<file path="src/rtl/saturn_seq_pkg.sv">
// Shared types and constants for the Saturn phase sequencer.
package saturn_seq_pkg;

    typedef enum logic [1:0] {
        ST_INIT = 2'd0,
        ST_RUN  = 2'd1,
        ST_HALT = 2'd2
    } seq_state_t;

    localparam logic [1:0] PH0 = 2'd0;
    localparam logic [1:0] PH1 = 2'd1;
    localparam logic [1:0] PH2 = 2'd2;
    localparam logic [1:0] PH3 = 2'd3;

    localparam int DEF_CTR_W = 32;

    function automatic logic [3:0] phase_onehot(input logic [1:0] ph);
        return 4'b0001 << ph;
    endfunction

endpackage

</file>
<file path="src/rtl/saturn_clk_en_div.sv">
// Clock-enable divider: one registered pulse every CLK_DIV clocks (CLK_DIV in 1..16).
module saturn_clk_en_div #(
    parameter int CLK_DIV = 2
) (
    input  logic clk,
    input  logic reset,
    output logic clk_en
);

    localparam logic [3:0] LAST = 4'(CLK_DIV - 1);

    logic [3:0] cnt;

    always_ff @(posedge clk) begin
        if (reset) begin
            cnt    <= '0;
            clk_en <= 1'b0;
        end else if (cnt == LAST) begin
            cnt    <= '0;
            clk_en <= 1'b1;
        end else begin
            cnt    <= cnt + 4'd1;
            clk_en <= 1'b0;
        end
    end

endmodule

</file>
<file path="src/rtl/saturn_phase_sequencer.sv">
// Saturn core timing: clock enable, 4-phase rotation, cycle counter, busy stalls.
// Debugger halt/single-step is built only with SATURN_SEQ_SINGLE_STEP_EN defined.
module saturn_phase_sequencer
    import saturn_seq_pkg::*;
#(
    parameter int CLK_DIV     = 2,
    parameter int INIT_CYCLES = 8,
    parameter int CTR_W       = DEF_CTR_W
) (
    input  logic             i_clk,
    input  logic             i_reset,
    input  logic             i_bus_busy,
    input  logic             i_alu_busy,
    input  logic             i_exec_unit_busy,
    input  logic             i_dbg_halt,
    input  logic             i_dbg_step,
    output logic             o_clk_en,
    output logic [1:0]       o_phase,
    output logic [3:0]       o_phases,
    output logic [CTR_W-1:0] o_cycle_ctr,
    output logic             o_stalled,
    output logic             o_halted,
    output logic             o_init_done
);

    localparam int IW = (INIT_CYCLES > 1) ? $clog2(INIT_CYCLES) : 1;
    localparam logic [IW-1:0] INIT_LAST = IW'(INIT_CYCLES - 1);

    logic             en_raw, busy;
    seq_state_t       state, state_n;
    logic [1:0]       phase_n;
    logic [CTR_W-1:0] ctr_n;
    logic             stalled_n, init_done_n, step_req, step_req_n;
    logic [IW-1:0]    init_cnt, init_cnt_n;

    saturn_clk_en_div #(.CLK_DIV(CLK_DIV)) u_div (
        .clk    (i_clk),
        .reset  (i_reset),
        .clk_en (en_raw)
    );

    assign busy = i_bus_busy | i_alu_busy | i_exec_unit_busy;

    always_ff @(posedge i_clk) begin
        if (i_reset) begin
            state       <= ST_INIT;
            o_phase     <= PH0;
            o_cycle_ctr <= '0;
            o_stalled   <= 1'b0;
            o_init_done <= 1'b0;
            init_cnt    <= '0;
            step_req    <= 1'b0;
        end else begin
            state       <= state_n;
            o_phase     <= phase_n;
            o_cycle_ctr <= ctr_n;
            o_stalled   <= stalled_n;
            o_init_done <= init_done_n;
            init_cnt    <= init_cnt_n;
            step_req    <= step_req_n;
        end
    end

    // Decisions use the raw divider pulse; it equals o_clk_en everywhere but HALT.
    always_comb begin
        state_n     = state;
        phase_n     = o_phase;
        ctr_n       = o_cycle_ctr;
        stalled_n   = o_stalled;
        init_done_n = o_init_done;
        init_cnt_n  = init_cnt;
        step_req_n  = step_req;
        case (state)
            ST_INIT: begin
                if (en_raw) begin
                    if (init_cnt == INIT_LAST) begin
                        state_n     = ST_RUN;
                        init_done_n = 1'b1;
                        phase_n     = PH0;
                    end else begin
                        init_cnt_n = init_cnt + 1'b1;
                    end
                end
            end
            ST_RUN: begin
                if (en_raw) begin
                    if (busy) begin
                        stalled_n = 1'b1;
                    end else begin
                        stalled_n = 1'b0;
                        phase_n   = o_phase + 2'd1;
                        if (o_phase == PH3) begin
                            ctr_n = o_cycle_ctr + CTR_W'(1);
`ifdef SATURN_SEQ_SINGLE_STEP_EN
                            if (i_dbg_halt) state_n = ST_HALT;
`endif
                        end
                    end
                end
            end
`ifdef SATURN_SEQ_SINGLE_STEP_EN
            ST_HALT: begin
                // A step pulse may land between divider wraps, so it is latched.
                if (i_dbg_step) step_req_n = 1'b1;
                if (en_raw && (!i_dbg_halt || step_req || i_dbg_step)) begin
                    state_n    = ST_RUN;
                    phase_n    = PH0;
                    step_req_n = 1'b0;
                end
            end
`endif
            default: state_n = ST_INIT;
        endcase
    end

    assign o_phases = (state == ST_RUN) ? phase_onehot(o_phase) : 4'b0000;

`ifdef SATURN_SEQ_SINGLE_STEP_EN
    assign o_clk_en = en_raw && (state != ST_HALT);
    assign o_halted = (state == ST_HALT);
`else
    logic unused_dbg;
    assign unused_dbg = i_dbg_halt ^ i_dbg_step ^ step_req;
    assign o_clk_en   = en_raw;
    assign o_halted   = 1'b0;
`endif

endmodule
</file>
<file path="config.mk">
export PLATFORM = asap7
export DESIGN_NAME = saturn_phase_sequencer
export DESIGN_NICKNAME = d
export VERILOG_FILES = /design/src/rtl/saturn_seq_pkg.sv /design/src/rtl/saturn_clk_en_div.sv /design/src/rtl/saturn_phase_sequencer.sv
export SDC_FILE = /design/constraint.sdc
export NUM_CORES = 1
export LEC_CHECK = 0
export BUFFER_PORTS_ARGS = -buffer_cell BUFx4_ASAP7_75t_R
export CORE_ASPECT_RATIO = 0.9
export CORE_MARGIN = 0.75
export CORE_UTILIZATION = 45
export CORNER = BC
export CTS_BUF_LIST = BUFx4_ASAP7_75t_R BUFx8_ASAP7_75t_R
export DETAILED_ROUTE_END_ITERATION = 16
export PLACE_DENSITY = 0.67
export SYNTH_ARGS = -nofsm -noshare
export SYNTH_HDL_FRONTEND = slang
export SYNTH_HIERARCHICAL = 1
export SYNTH_MINIMUM_KEEP_SIZE = 0
export SYNTH_SLANG_ARGS = --single-unit
</file>
<file path="constraint.sdc">
# times in ps, capacitances in fF
create_clock -name i_clk -period 600 [get_ports i_clk]
set_input_delay 90 -clock i_clk [delete_from_list [all_inputs] [get_ports i_clk]]
set_output_delay 90 -clock i_clk [all_outputs]
set_load 2 [all_outputs]
</file>
==> results of run 1 <==
-- cell usage after synthesis (4+ instances only) --
| master | count | share of area |
|---|---|---|
| AND2x2 | 22 | 0.056 |
| AND3x1 | 18 | 0.046 |
| AOI21x1 | 4 | 0.014 |
| BUFx2 | 7 | 0.015 |
| DFFHQNx1 | 45 | 0.38 |
| INVx1 | 49 | 0.062 |
| NAND2x1 | 7 | 0.018 |
| NOR2x1 | 7 | 0.018 |
| OAI21x1 | 10 | 0.034 |
| OR2x2 | 8 | 0.020 |
| OR3x1 | 26 | 0.066 |
| OR4x1 | 17 | 0.051 |
| OR5x1 | 15 | 0.051 |
| XNOR2x2 | 17 | 0.079 |
-- kinds of logic after synthesis --
kind of cell,Yosys count,share of synthesized area
and+or+nand+nor,130,0.358
buffers and inverters,59,0.0883
DFF,45,0.382
AOI/OAI and AO/OA,23,0.0811
xor gates and xnor gates,19,0.0896
other,1,0.00127
-- worst min path at each step --
stage	end	slack (ps)
2_1_floorplan	o_init_done$_SDFFE_PP0P_	35
3_3_place_gp	o_init_done$_SDFFE_PP0P_	36
3_5_place_dp	o_init_done$_SDFFE_PP0P_	36
4_1_cts	o_init_done$_SDFFE_PP0P_	36
5_1_grt	o_init_done$_SDFFE_PP0P_	37
6_report	o_init_done$_SDFFE_PP0P_	36
-- final cells by class --
type,instances,area (um^2)
clock buffer,8,0.816
timing repair buffer,45,4.59
multi-input combinational,172,18.2
sequential,45,13.1
inverter,49,2.14
fill,412,33.7
tap,60,1.75
tie,1,0.0437
-- layer usage --
metal  routed length (um)  GRT usage  share of wire
M5                     21     0.0255          0.034
M3                    287      0.139           0.47
M6                      0          0              0
M4                     37     0.0213          0.061
M2                    262      0.169           0.43
M7                      0          0              0
-- report_power, final --
group	switching (mW)	internal (mW)	leakage (nW)
registers	0.000847	0.113	7.41
clock network	0.0364	0.0318	0.609
logic	0.00341	0.00179	18.6
total	0.0407	0.147	26.6
-- sequential cells by signal (all words and copies together), names as in the netlist --
name / cells
state: 1
init_cnt: 3
o_cycle_ctr: 32
u_div/clk_en: 1
u_div/cnt: 4
o_init_done: 1
o_phase: 2
o_stalled: 1
-- critical path, cell delays in order --
cell	delay (ps)
BUFx4	17
OR5x1	78
OR5x1	60
OR4x1	33
NAND2x1	9
-- per-stage QoR --
step / power, mW / setup slack, ps
finish: 0.187 / 344
detailed placement: 0.124 / 296
floorplan: 0.122 / 357
CTS: 0.188 / 344
global route: 0.191 / 340
global placement: 0.123 / 297
==> summary.txt, run 1 <==
Outcome
  – Outcome: completed

Timing
  – Achievable frequency: 3900 MHz
  – Final Hold Vio Count: 0
  – Post-layout minimum cycle time: 256 ps
  – Worst-case clock skew: 3.20 ps
  – Final setup TNS: 0 ps
  – Fin Hold WS: about 36 ps
  – Slew @ Worst Pin: 174 ps
  – Slew HR: 0.456
  – Slew Viols, Final: 0
  – RSZ-0062 raised after global routing: false
  – Final setup fails: 0
  – Period utilization: 0.427

Route
  – Initial DRT Pass Iterations: 3
  – Initial DRC Count: 79
  – Routed wire length: 609 um
  – Avg Vias per Cell: 6.50
  – DRT antenna net count: 0
  – Vias: 2470
  – DR DRC count: 0
  – Drt wl/cell: 1.60 um

Setup path
  – Critical path launch point type: input pin
  – Crit-path max FO: 24
  – Worst Setup Path Type: in2reg
  – Worst Setup End Kind: register
  – Reg2reg end: o_cycle_ctr[23]$_SDFFE_PP0P_
  – R2r worst-path depth: 6
  – Flop2flop setup slack: 349 ps
  – Setup crit end: o_cycle_ctr[23]$_SDFFE_PP0P_
  – Data required, critical path: 634 ps
  – Critical Path Source: i_exec_unit_busy
  – Arrival time worst endpoint: 290 ps
  – Reg2Reg Launch Point: u_div/clk_en$_SDFF_PP0_

Floorplanning
  – Row count: 30
  – Starting Density: 0.462
  – Die H: 9.79 um
  – # IOs: 49
  – Core area: 74.4 um^2
  – Die Area: between 100 and 150 um^2
  – Die width: 10.7 um

Global routing
  – First-pass GRT wire length: roughly 990 um
  – Grt ovf: 0
  – Vias in the first global route: 2285
  – Largest net degree at the start of global routing: 36
  – GRT Total Usage: 0.0728

Cells and area
  – Most common cell after layout, fill and taps aside: BUFx4
  – Area grow syn2layout: 18.3%
  – Final nets: 326
  – Commonest cells after routing, fill and taps aside: BUFx4 (53), INVx1 (49), DFFHQNx1 (45), OR3x1 (26), AND2x2 (22)
  – Share of layout cells above drive strength 1: 0.347
  – Diode count: 0
  – Final instance area: 40.6 um^2
  – Non-filler instance count after layout: 380
  – Fin util: 0.546

Logic synthesis
  – Synth Register Bits: 45
  – Synth Warn #: 33
  – Yosys cell types: 28
  – Mapped Nets: 284
  – Syn Area/Cell: roughly 0.12 um^2
  – Synth Flop Type: DFFHQNx1
  – Post-synthesis cell area: 34.4 um^2
  – Fraction of registers with async set/reset: 0
  – Post-Synthesis Cells: 277
  – Sequential area share after synthesis: 0.382

Placed design
  – GPL Wtd Cong: approximately 0.56
  – DP Area: 39.8 um^2
  – HPWL Detailed: approximately 440 um
  – I/O Buffers: 45
  – Placed Cells: 372

CTS
  – Cts bufs inserted: 5
  – Clock Latency Late Sink: 43 ps
  – Worst-path clk slew: ~18 ps
  – Clock sinks: 45
  – Postcts setup bufs: 0
  – Max clock buf depth: 2
  – CTS tree: built
  – CTS H-Tree Depth: 2
  – Hold buffer count at cts: 0
  – Clk root buf: BUFx4
  – Post-cts sizing count: 0

Worst hold path
  – Hold Crit Start: o_init_done$_SDFFE_PP0P_
  – Min-delay worst type: reg2reg
  – WHS Path Cells: 1

Job
  – Max-cap violations: 0

Power
  – Leakage power: 26.6 nW
  – Power per cell area: 4610 nW/um^2
  – Max IR drop VDD: 0.00140 V
Power figures use the tool's default switching activity.
==> inputs of run 2 (changes only) <==
Settings changed: ABC_AREA set to 1, PLACE_DENSITY 0.67 to 0.68.
Clock period 600 ps to 232 ps, I/O delays scaled along.
==> summary.txt, run 2 <==
Logic synthesis
  – Mapped Nets: 374 (+32%)
  – Compound-gate portion of the synthesized area: 0.122 (+0.0410)
  – Fraction of registers with async set/reset: 0 (unchanged)
  – Syn Area/Cell: 0.116 um^2 (-6.3%)
  – Synth area leaders: DFFHQNx1 (31%), NOR2x1 (16%), NAND2x1 (11%), OAI21x1 (6.8%), INVx1 (5.7%)
  – Post-synth top area share: 0.308 (-0.0742)
  – Post-Synthesis Cells: 367 (+32%)
  – Synth area leader: DFFHQNx1
  – Simple-Gate Fraction of Synth Area: 0.476 (+0.119)
  – Post-synthesis adder-cell area fraction: 0 (unchanged)
  – Xor-xnor portion of the synthesized cell area: 0.00752 (-0.0820)
  – Post-synthesis cell area: 42.6 um^2 (+24%)
  – Synth Register Bits: 45 (unchanged)
  – Main combinational cell family by area after synthesis: simple AND/OR/NAND/NOR gates
  – Synth Warn #: 33 (unchanged)
  – Sequential area share after synthesis: 0.308 (-0.0742)
  – Synth Flop Type: DFFHQNx1
  – Yosys cell types: 26 (-7.1%)
  – Most instantiated library cell after synthesis: NOR2x1
  – Most common library cells after synthesis: NOR2x1 (76), INVx1 (56), NAND2x1 (56), DFFHQNx1 (45), OAI21x1 (25)

Global routing
  – GRT Total Usage: 0.0704 (-0.00240)
  – First-pass GRT wire length: 1.15 mm (+16%)
  – Grt ovf: 0 (unchanged)
  – Vias in the first global route: 2640 (+16%)
  – Largest net degree at the start of global routing: 37 (+2.8%)

Setup path
  – Critical Path Source: state[0]$_SDFFE_PP0P_
  – Data required, critical path: 267 ps (-366 ps)
  – Worst Setup Path Type: reg2reg
  – Arrival time worst endpoint: 232 ps (-59 ps)
  – Family with the most delay on the worst path: simple AND/OR/NAND/NOR gates
  – Worst Setup End Kind: register
  – Crit-path max FO: 8 (-67%)
  – Worst path max stage delay: 50 ps (-28 ps)
  – Setup crit end: o_cycle_ctr[12]$_SDFFE_PP0P_
  – CP cell instances: INVx4 -> AND2x4 -> NAND2x2 -> NOR2x2 -> NAND2x2 -> NOR2x2 -> AND2x4 -> NOR2x2
  – Critical path launch point type: register
  – Top cell by count, worst path: NOR2x2
  – Crit-path slowest cell: DFFHQNx1
  – R2r worst-path depth: 8 (+2)
  – Critical path depth: 8 (+3)
  – Reg2reg end: o_cycle_ctr[12]$_SDFFE_PP0P_
  – Reg2Reg Launch Point: state[0]$_SDFFE_PP0P_
  – CP bufs+invs: 1 (unchanged)
  – Flop2flop setup slack: 36 ps (-313 ps)

Job
  – Max-cap violations: 0 (unchanged)

Cells and area
  – Share of layout cells above drive strength 1: 0.289 (-0.0580)
  – Most common cell after layout, fill and taps aside: NOR2x1
  – Fin util: 0.542 (-0.00419)
  – Max reg flops: 32 (unchanged)
  – Non-filler instance count after layout: 478 (+26%)
  – Diode count: 0 (unchanged)
  – Biggest register: o_cycle_ctr
  – Final nets: 418 (+28%)
  – Commonest cells after routing, fill and taps aside: NOR2x1 (76), INVx1 (56), NAND2x1 (56), BUFx4 (50), DFFHQNx1 (45)
  – Biggest regs: o_cycle_ctr x32, u_div/cnt x4, init_cnt x3
  – Area grow syn2layout: 15.6%
  – Final instance area: 49.3 um^2 (+21%)

Timing
  – Slew HR: 0.803 (+0.347)
  – Period utilization: 0.847
  – Post-layout minimum cycle time: ~200 ps
  – RSZ-0062 raised after global routing: false
  – Final setup fails: 0 (unchanged)
  – Achievable frequency: 5090 MHz
  – Slew @ Worst Pin: 63.1 ps (-111 ps)
  – Fin Hold WS: 4.11 ps (-32.0 ps)
  – Final Hold Vio Count: 0 (unchanged)
  – Worst-case clock skew: 3.79 ps (+0.587 ps)
  – Final setup TNS: 0 ps (unchanged)
  – Final worst slack: 35.6 ps (-308 ps)
  – Slew Viols, Final: 0 (unchanged)

Route
  – Vias: 2751 (+11%)
  – Initial DRT Pass Iterations: 2 (-1)
  – Avg Vias per Cell: 5.76 (-11%)
  – DRT antenna net count: 0 (unchanged)
  – DR DRC count: 0 (unchanged)
  – Routed wire length: 689 um (+13%)
  – Drt wl/cell: 1.44 um (-10%)
  – Initial DRC Count: 21 (-73%)

Placed design
  – I/O Buffers: 45 (unchanged)
  – Post-Place Worst Slack: 36.3 ps (-260 ps)
  – HPWL Detailed: 554 um (+26%)
  – Placed Cells: 470 (+26%)
  – GPL Wtd Cong: 0.549 (-1.8%)
  – DP Area: 48.6 um^2 (+22%)

CTS
  – Clock sinks: 45 (unchanged)
  – CTS H-Tree Depth: 2 (unchanged)
  – Worst-path clk slew: 22 ps (+4 ps)
  – Postcts setup bufs: 0 (unchanged)
  – Clk root buf: BUFx4
  – Hold buffer count at cts: 0 (unchanged)
  – Cts bufs inserted: 5 (unchanged)
  – CTS tree: built
  – Post-cts sizing count: 0 (unchanged)
  – Max clock buf depth: 2 (unchanged)
  – Clock Latency Late Sink: 44 ps (about the same)

Floorplanning
  – Core area: 90.9 um^2 (+22%)
  – Die Area: 126 um^2 (+20%)
  – Starting Density: 0.469 (+0.00686)
  – Die width: 11.8 um (+9.8%)
  – Row count: 33 (+10%)
  – Die H: 10.7 um (+9.7%)
  – # IOs: 49 (unchanged)

Outcome
  – Outcome: completed

Power
  – Max IR drop VDD: 0.00463 V (+230%)
  – Leakage power: 29.3 nW (+10%)
  – Tot Pwr: 0.489 mW (+160%)
  – Power per cell area: 9930 nW/um^2 (+120%)

Worst hold path
  – Min-delay worst type: in2reg
-- run 2: report_power, final --
part / leakage [nW] / switching [mW] / total (mW) / internal, mW
Sequential: 7.41 / 0.00370 / 0.299 / 0.295
Combinational: 21.4 / 0.0195 / 0.0305 / 0.0110
Clock: 0.511 / 0.102 / 0.160 / 0.0581
Total: 29.3 / 0.125 / 0.489 / 0.364
-- run 2: final cells by class --
cell class	instances	area, um^2
inverter	60	2.74
tap	66	1.92
fill	533	41.6
multi-input combinational	250	25.8
clock inverter	3	0.204
clock buffer	5	0.510
tie	1	0.0437
timing repair buffer	48	4.91
sequential	45	13.1
-- run 2: logic make-up after synthesis --
| kind of cell | after synthesis |
|---|---|
| AOI/OAI and AO/OA | 45 |
| xor gates and xnor gates | 2 |
| other | 1 |
| and+or+nand+nor | 203 |
| DFF | 45 |
| buffers and inverters | 71 |
-- run 2: how the worst min path moves through the flow --
stage | cells after the start | end | from | slack (ps)
after floorplan | 1 | u_div/clk_en$_SDFF_PP0_ | i_reset | 33
after global placement | 2 | o_cycle_ctr[31]$_SDFFE_PP0P_ | o_cycle_ctr[31]$_SDFFE_PP0P_ | 46
after detailed placement | 2 | o_init_done$_SDFFE_PP0P_ | o_init_done$_SDFFE_PP0P_ | 46
after CTS | 2 | o_cycle_ctr[9]$_SDFFE_PP0P_ | i_reset | 5
after global routing | 2 | o_cycle_ctr[9]$_SDFFE_PP0P_ | i_reset | 4
final | 2 | o_cycle_ctr[4]$_SDFFE_PP0P_ | i_reset | 4
-- run 2: per-layer routing --
metal  wire, um  GRT usage  share of wire
M2          315      0.168           0.46
M3          313      0.136           0.45
M4           37     0.0211          0.054
M5           22     0.0169          0.032
M6            0          0              0
M7            0          0              0
==> inputs of run 3 (changes only) <==
Settings changed: ABC_AREA 1 to 0, PLACE_DENSITY 0.68 to 0.7.
Clock period 232 ps to 180 ps, I/O delays scaled along.
==> summary.txt, run 3 (same netlist as run 1, synthesis figures left out) <==
Setup path
  – Top cell by count, worst path: OR4x2
  – Worst path max stage delay: 40 ps (-10 ps)
  – Worst Setup Path Type: reg2reg
  – Worst Setup End Kind: register
  – CP cell instances: OR4x2 -> OR4x2 -> BUFx3 -> OR5x1 -> XNOR2x2 -> AND2x2
  – Arrival time worst endpoint: 235 ps (+4 ps)
  – Crit-path slowest cell: DFFHQNx1
  – Family with the most delay on the worst path: simple AND/OR/NAND/NOR gates
  – CP bufs+invs: 1 (unchanged)
  – Data required, critical path: 216 ps (-51 ps)
  – Crit-path max FO: 5 (-3)
  – Critical path launch point type: register

CTS
  – Worst-path clk slew: 19 ps (-3 ps)
  – CTS tree: built
  – Clk root buf: BUFx4
  – Cts bufs inserted: 5 (unchanged)
  – CTS H-Tree Depth: 2 (unchanged)
  – Clock Latency Late Sink: 43 ps (about the same)
  – Clock sinks: 45 (unchanged)
  – Max clock buf depth: 2 (unchanged)

Timing
  – RSZ-0062 raised after global routing: true
  – Slew HR: 0.849 (+0.0467)
  – Final Hold Vio Count: 0 (unchanged)
  – Slew @ Worst Pin: 48.2 ps (-14.9 ps)
  – Fin Hold WS: 10.3 ps (+6.18 ps)
  – Slew Viols, Final: 0 (unchanged)
  – Final setup TNS: -308 ps (-308 ps)
  – Achievable frequency: 5020 MHz (-1.4%)
  – Final setup fails: 27 (+27)
  – Post-layout minimum cycle time: 199 ps (+2.77 ps)
  – Worst-case clock skew: 3.08 ps (-0.706 ps)
  – Period utilization: 1.11 (+0.260)
  – Final worst slack: -19.2 ps (-54.8 ps)

Power
  – Max IR drop VDD: 0.00388 V (-16%)
  – Power per cell area: 13100 nW/um^2 (+32%)
  – Tot Pwr: 0.624 mW (+27%)
  – Combinational Power Share: 0.035 (-0.027)
  – Clock Power Share: 0.357 (+0.031)
  – Internal cell power: 0.491 mW (+35%)
  – Switching Fraction: 0.213 (-0.0418)
  – Part of the power in registers: 0.607 (-0.004)
  – Psw: 0.133 mW (+6.6%)
  – Leakage power: 38.1 nW (+30%)

Placed design
  – HPWL Detailed: 515 um (-7.0%)
  – I/O Buffers: 45 (unchanged)
  – GPL Wtd Cong: 0.534 (-2.7%)
  – Placed Cells: 427 (-9.1%)

Worst hold path
  – Min-delay worst type: in2reg

Global routing
  – Largest net degree at the start of global routing: 25 (-32%)
  – GRT Total Usage: 0.0850 (+0.0146)
  – Vias in the first global route: 2710 (+2.7%)
  – Grt ovf: 0 (unchanged)
  – First-pass GRT wire length: 1.16 mm (+0.69%)

Cells and area
  – Filler instances: 417 (-22%)
  – Area grow syn2layout: 38.2%
  – Most common cell after layout, fill and taps aside: BUFx3
  – Share of layout cells above drive strength 1: 0.485 (+0.196)
  – Final nets: 395 (-5.5%)
  – Biggest regs: o_cycle_ctr x32, u_div/cnt x4, init_cnt x3
  – Biggest register: o_cycle_ctr
  – Commonest cells after routing, fill and taps aside: BUFx3 (62), BUFx4 (47), INVx1 (46), DFFHQNx1 (45), OR3x1 (26)
  – Diode count: 0 (unchanged)
  – Non-filler instance count after layout: 448 (-6.3%)
  – Fin util: 0.639 (+0.0965)
  – Max reg flops: 32 (unchanged)

Job
  – Max-cap violations: 0 (unchanged)

Floorplanning
  – Die Area: 105 um^2 (-17%)
  – Die H: 9.79 um (-8.8%)
  – Die width: 10.7 um (-8.9%)
  – # IOs: 49 (unchanged)
  – Row count: 30 (-9.1%)
  – Starting Density: 0.462 (-0.00686)
  – Core area: 74.4 um^2 (-18%)

Route
  – Drt wl/cell: 1.52 um (+5.6%)
  – Initial DRT Pass Iterations: 4 (+2)
  – Avg Vias per Cell: 6.11 (+6.2%)
  – Routed wire length: 682 um (-1.0%)
  – DR DRC count: 0 (unchanged)
  – Vias: 2737 (-0.51%)
  – Initial DRC Count: 42 (+100%)
  – DRT antenna net count: 0 (unchanged)

Outcome
  – Outcome: complete, but fails checks
  – Failing checks: setup timing
-- run 3: changes by cell type in the layout (fill, tap and decap cells not counted), moves of 15 or more --
| cell | delta |
|---|---|
| OAI21x1 | -15 |
| NOR2x1 | -70 |
| NAND2x1 | -49 |
| OR3x1 | +26 |
| BUFx3 | +60 |
| OR4x1 | +15 |
| XNOR2x2 | +17 |
| OR5x1 | +15 |
-- run 3: tightest hold or removal path: stages --
cell and delay, ps:
BUFx2 10, BUFx4 22, AOI21x1 7
-- run 3: metal layers --
metal,track usage,share of wire,wire [um]
M7,0,0,0
M6,0,0,0
M5,0.0227,0.029,20
M4,0.0252,0.065,44
M3,0.169,0.49,333
M2,0.196,0.41,283
-- run 3: layout make-up --
cell class / count / area, um^2 / area share
Tap cell: 60 / 1.75 / 0.0368
Inverter: 49 / 2.19 / 0.0461
Multi-Input combinational cell: 173 / 18.7 / 0.393
Timing Repair Buffer: 113 / 10.9 / 0.230
Clock buffer: 7 / 0.787 / 0.0166
Sequential cell: 45 / 13.1 / 0.276
Tie cell: 1 / 0.0437 / 0.000921
-- run 3: path summary, 6_finish.rpt --
path                               startpoint                            to  slack [ps]  cells after the start
hold / removal                        i_reset      o_init_done$_SDFFE_PP0P_          10                      3
setup reg to reg  o_cycle_ctr[2]$_SDFFE_PP0P_  o_cycle_ctr[12]$_SDFFE_PP0P_         -19                      6
setup / recovery  o_cycle_ctr[2]$_SDFFE_PP0P_  o_cycle_ctr[12]$_SDFFE_PP0P_         -19                      6
hold reg to reg      o_init_done$_SDFFE_PP0P_      o_init_done$_SDFFE_PP0P_          36                      1
-- run 3: power by group through the flow --
stage / Combinational [mW] / Sequential (mW) / Clock [mW]
5_1_grt: 0.0231 / 0.379 / 0.235
3_5_place_dp: 0.0217 / 0.393 / 0
6_report: 0.0221 / 0.379 / 0.223
4_1_cts: 0.0222 / 0.379 / 0.225
2_1_floorplan: 0.0135 / 0.394 / 0
3_3_place_gp: 0.0216 / 0.393 / 0
-- run 3: repair_timing --
action,4_1_cts,5_1_grt
endpoints found under the setup margin,32,32
endpoints found under the hold margin,4,0
resized for setup,14,7
hold buffers,1,0
cloned,1,0
pin swaps,15,17
setup buffers,9,4
-- run 3: stage by stage --
stage / area (um^2) / worst slack, ps
2_1_floorplan: 34.4 / -32.6
3_3_place_gp: 44.7 / -35.1
3_5_place_dp: 44.7 / -37.2
4_1_cts: 46.9 / -18.4
5_1_grt: 47.5 / -23.5
6_report: 47.5 / -19.2
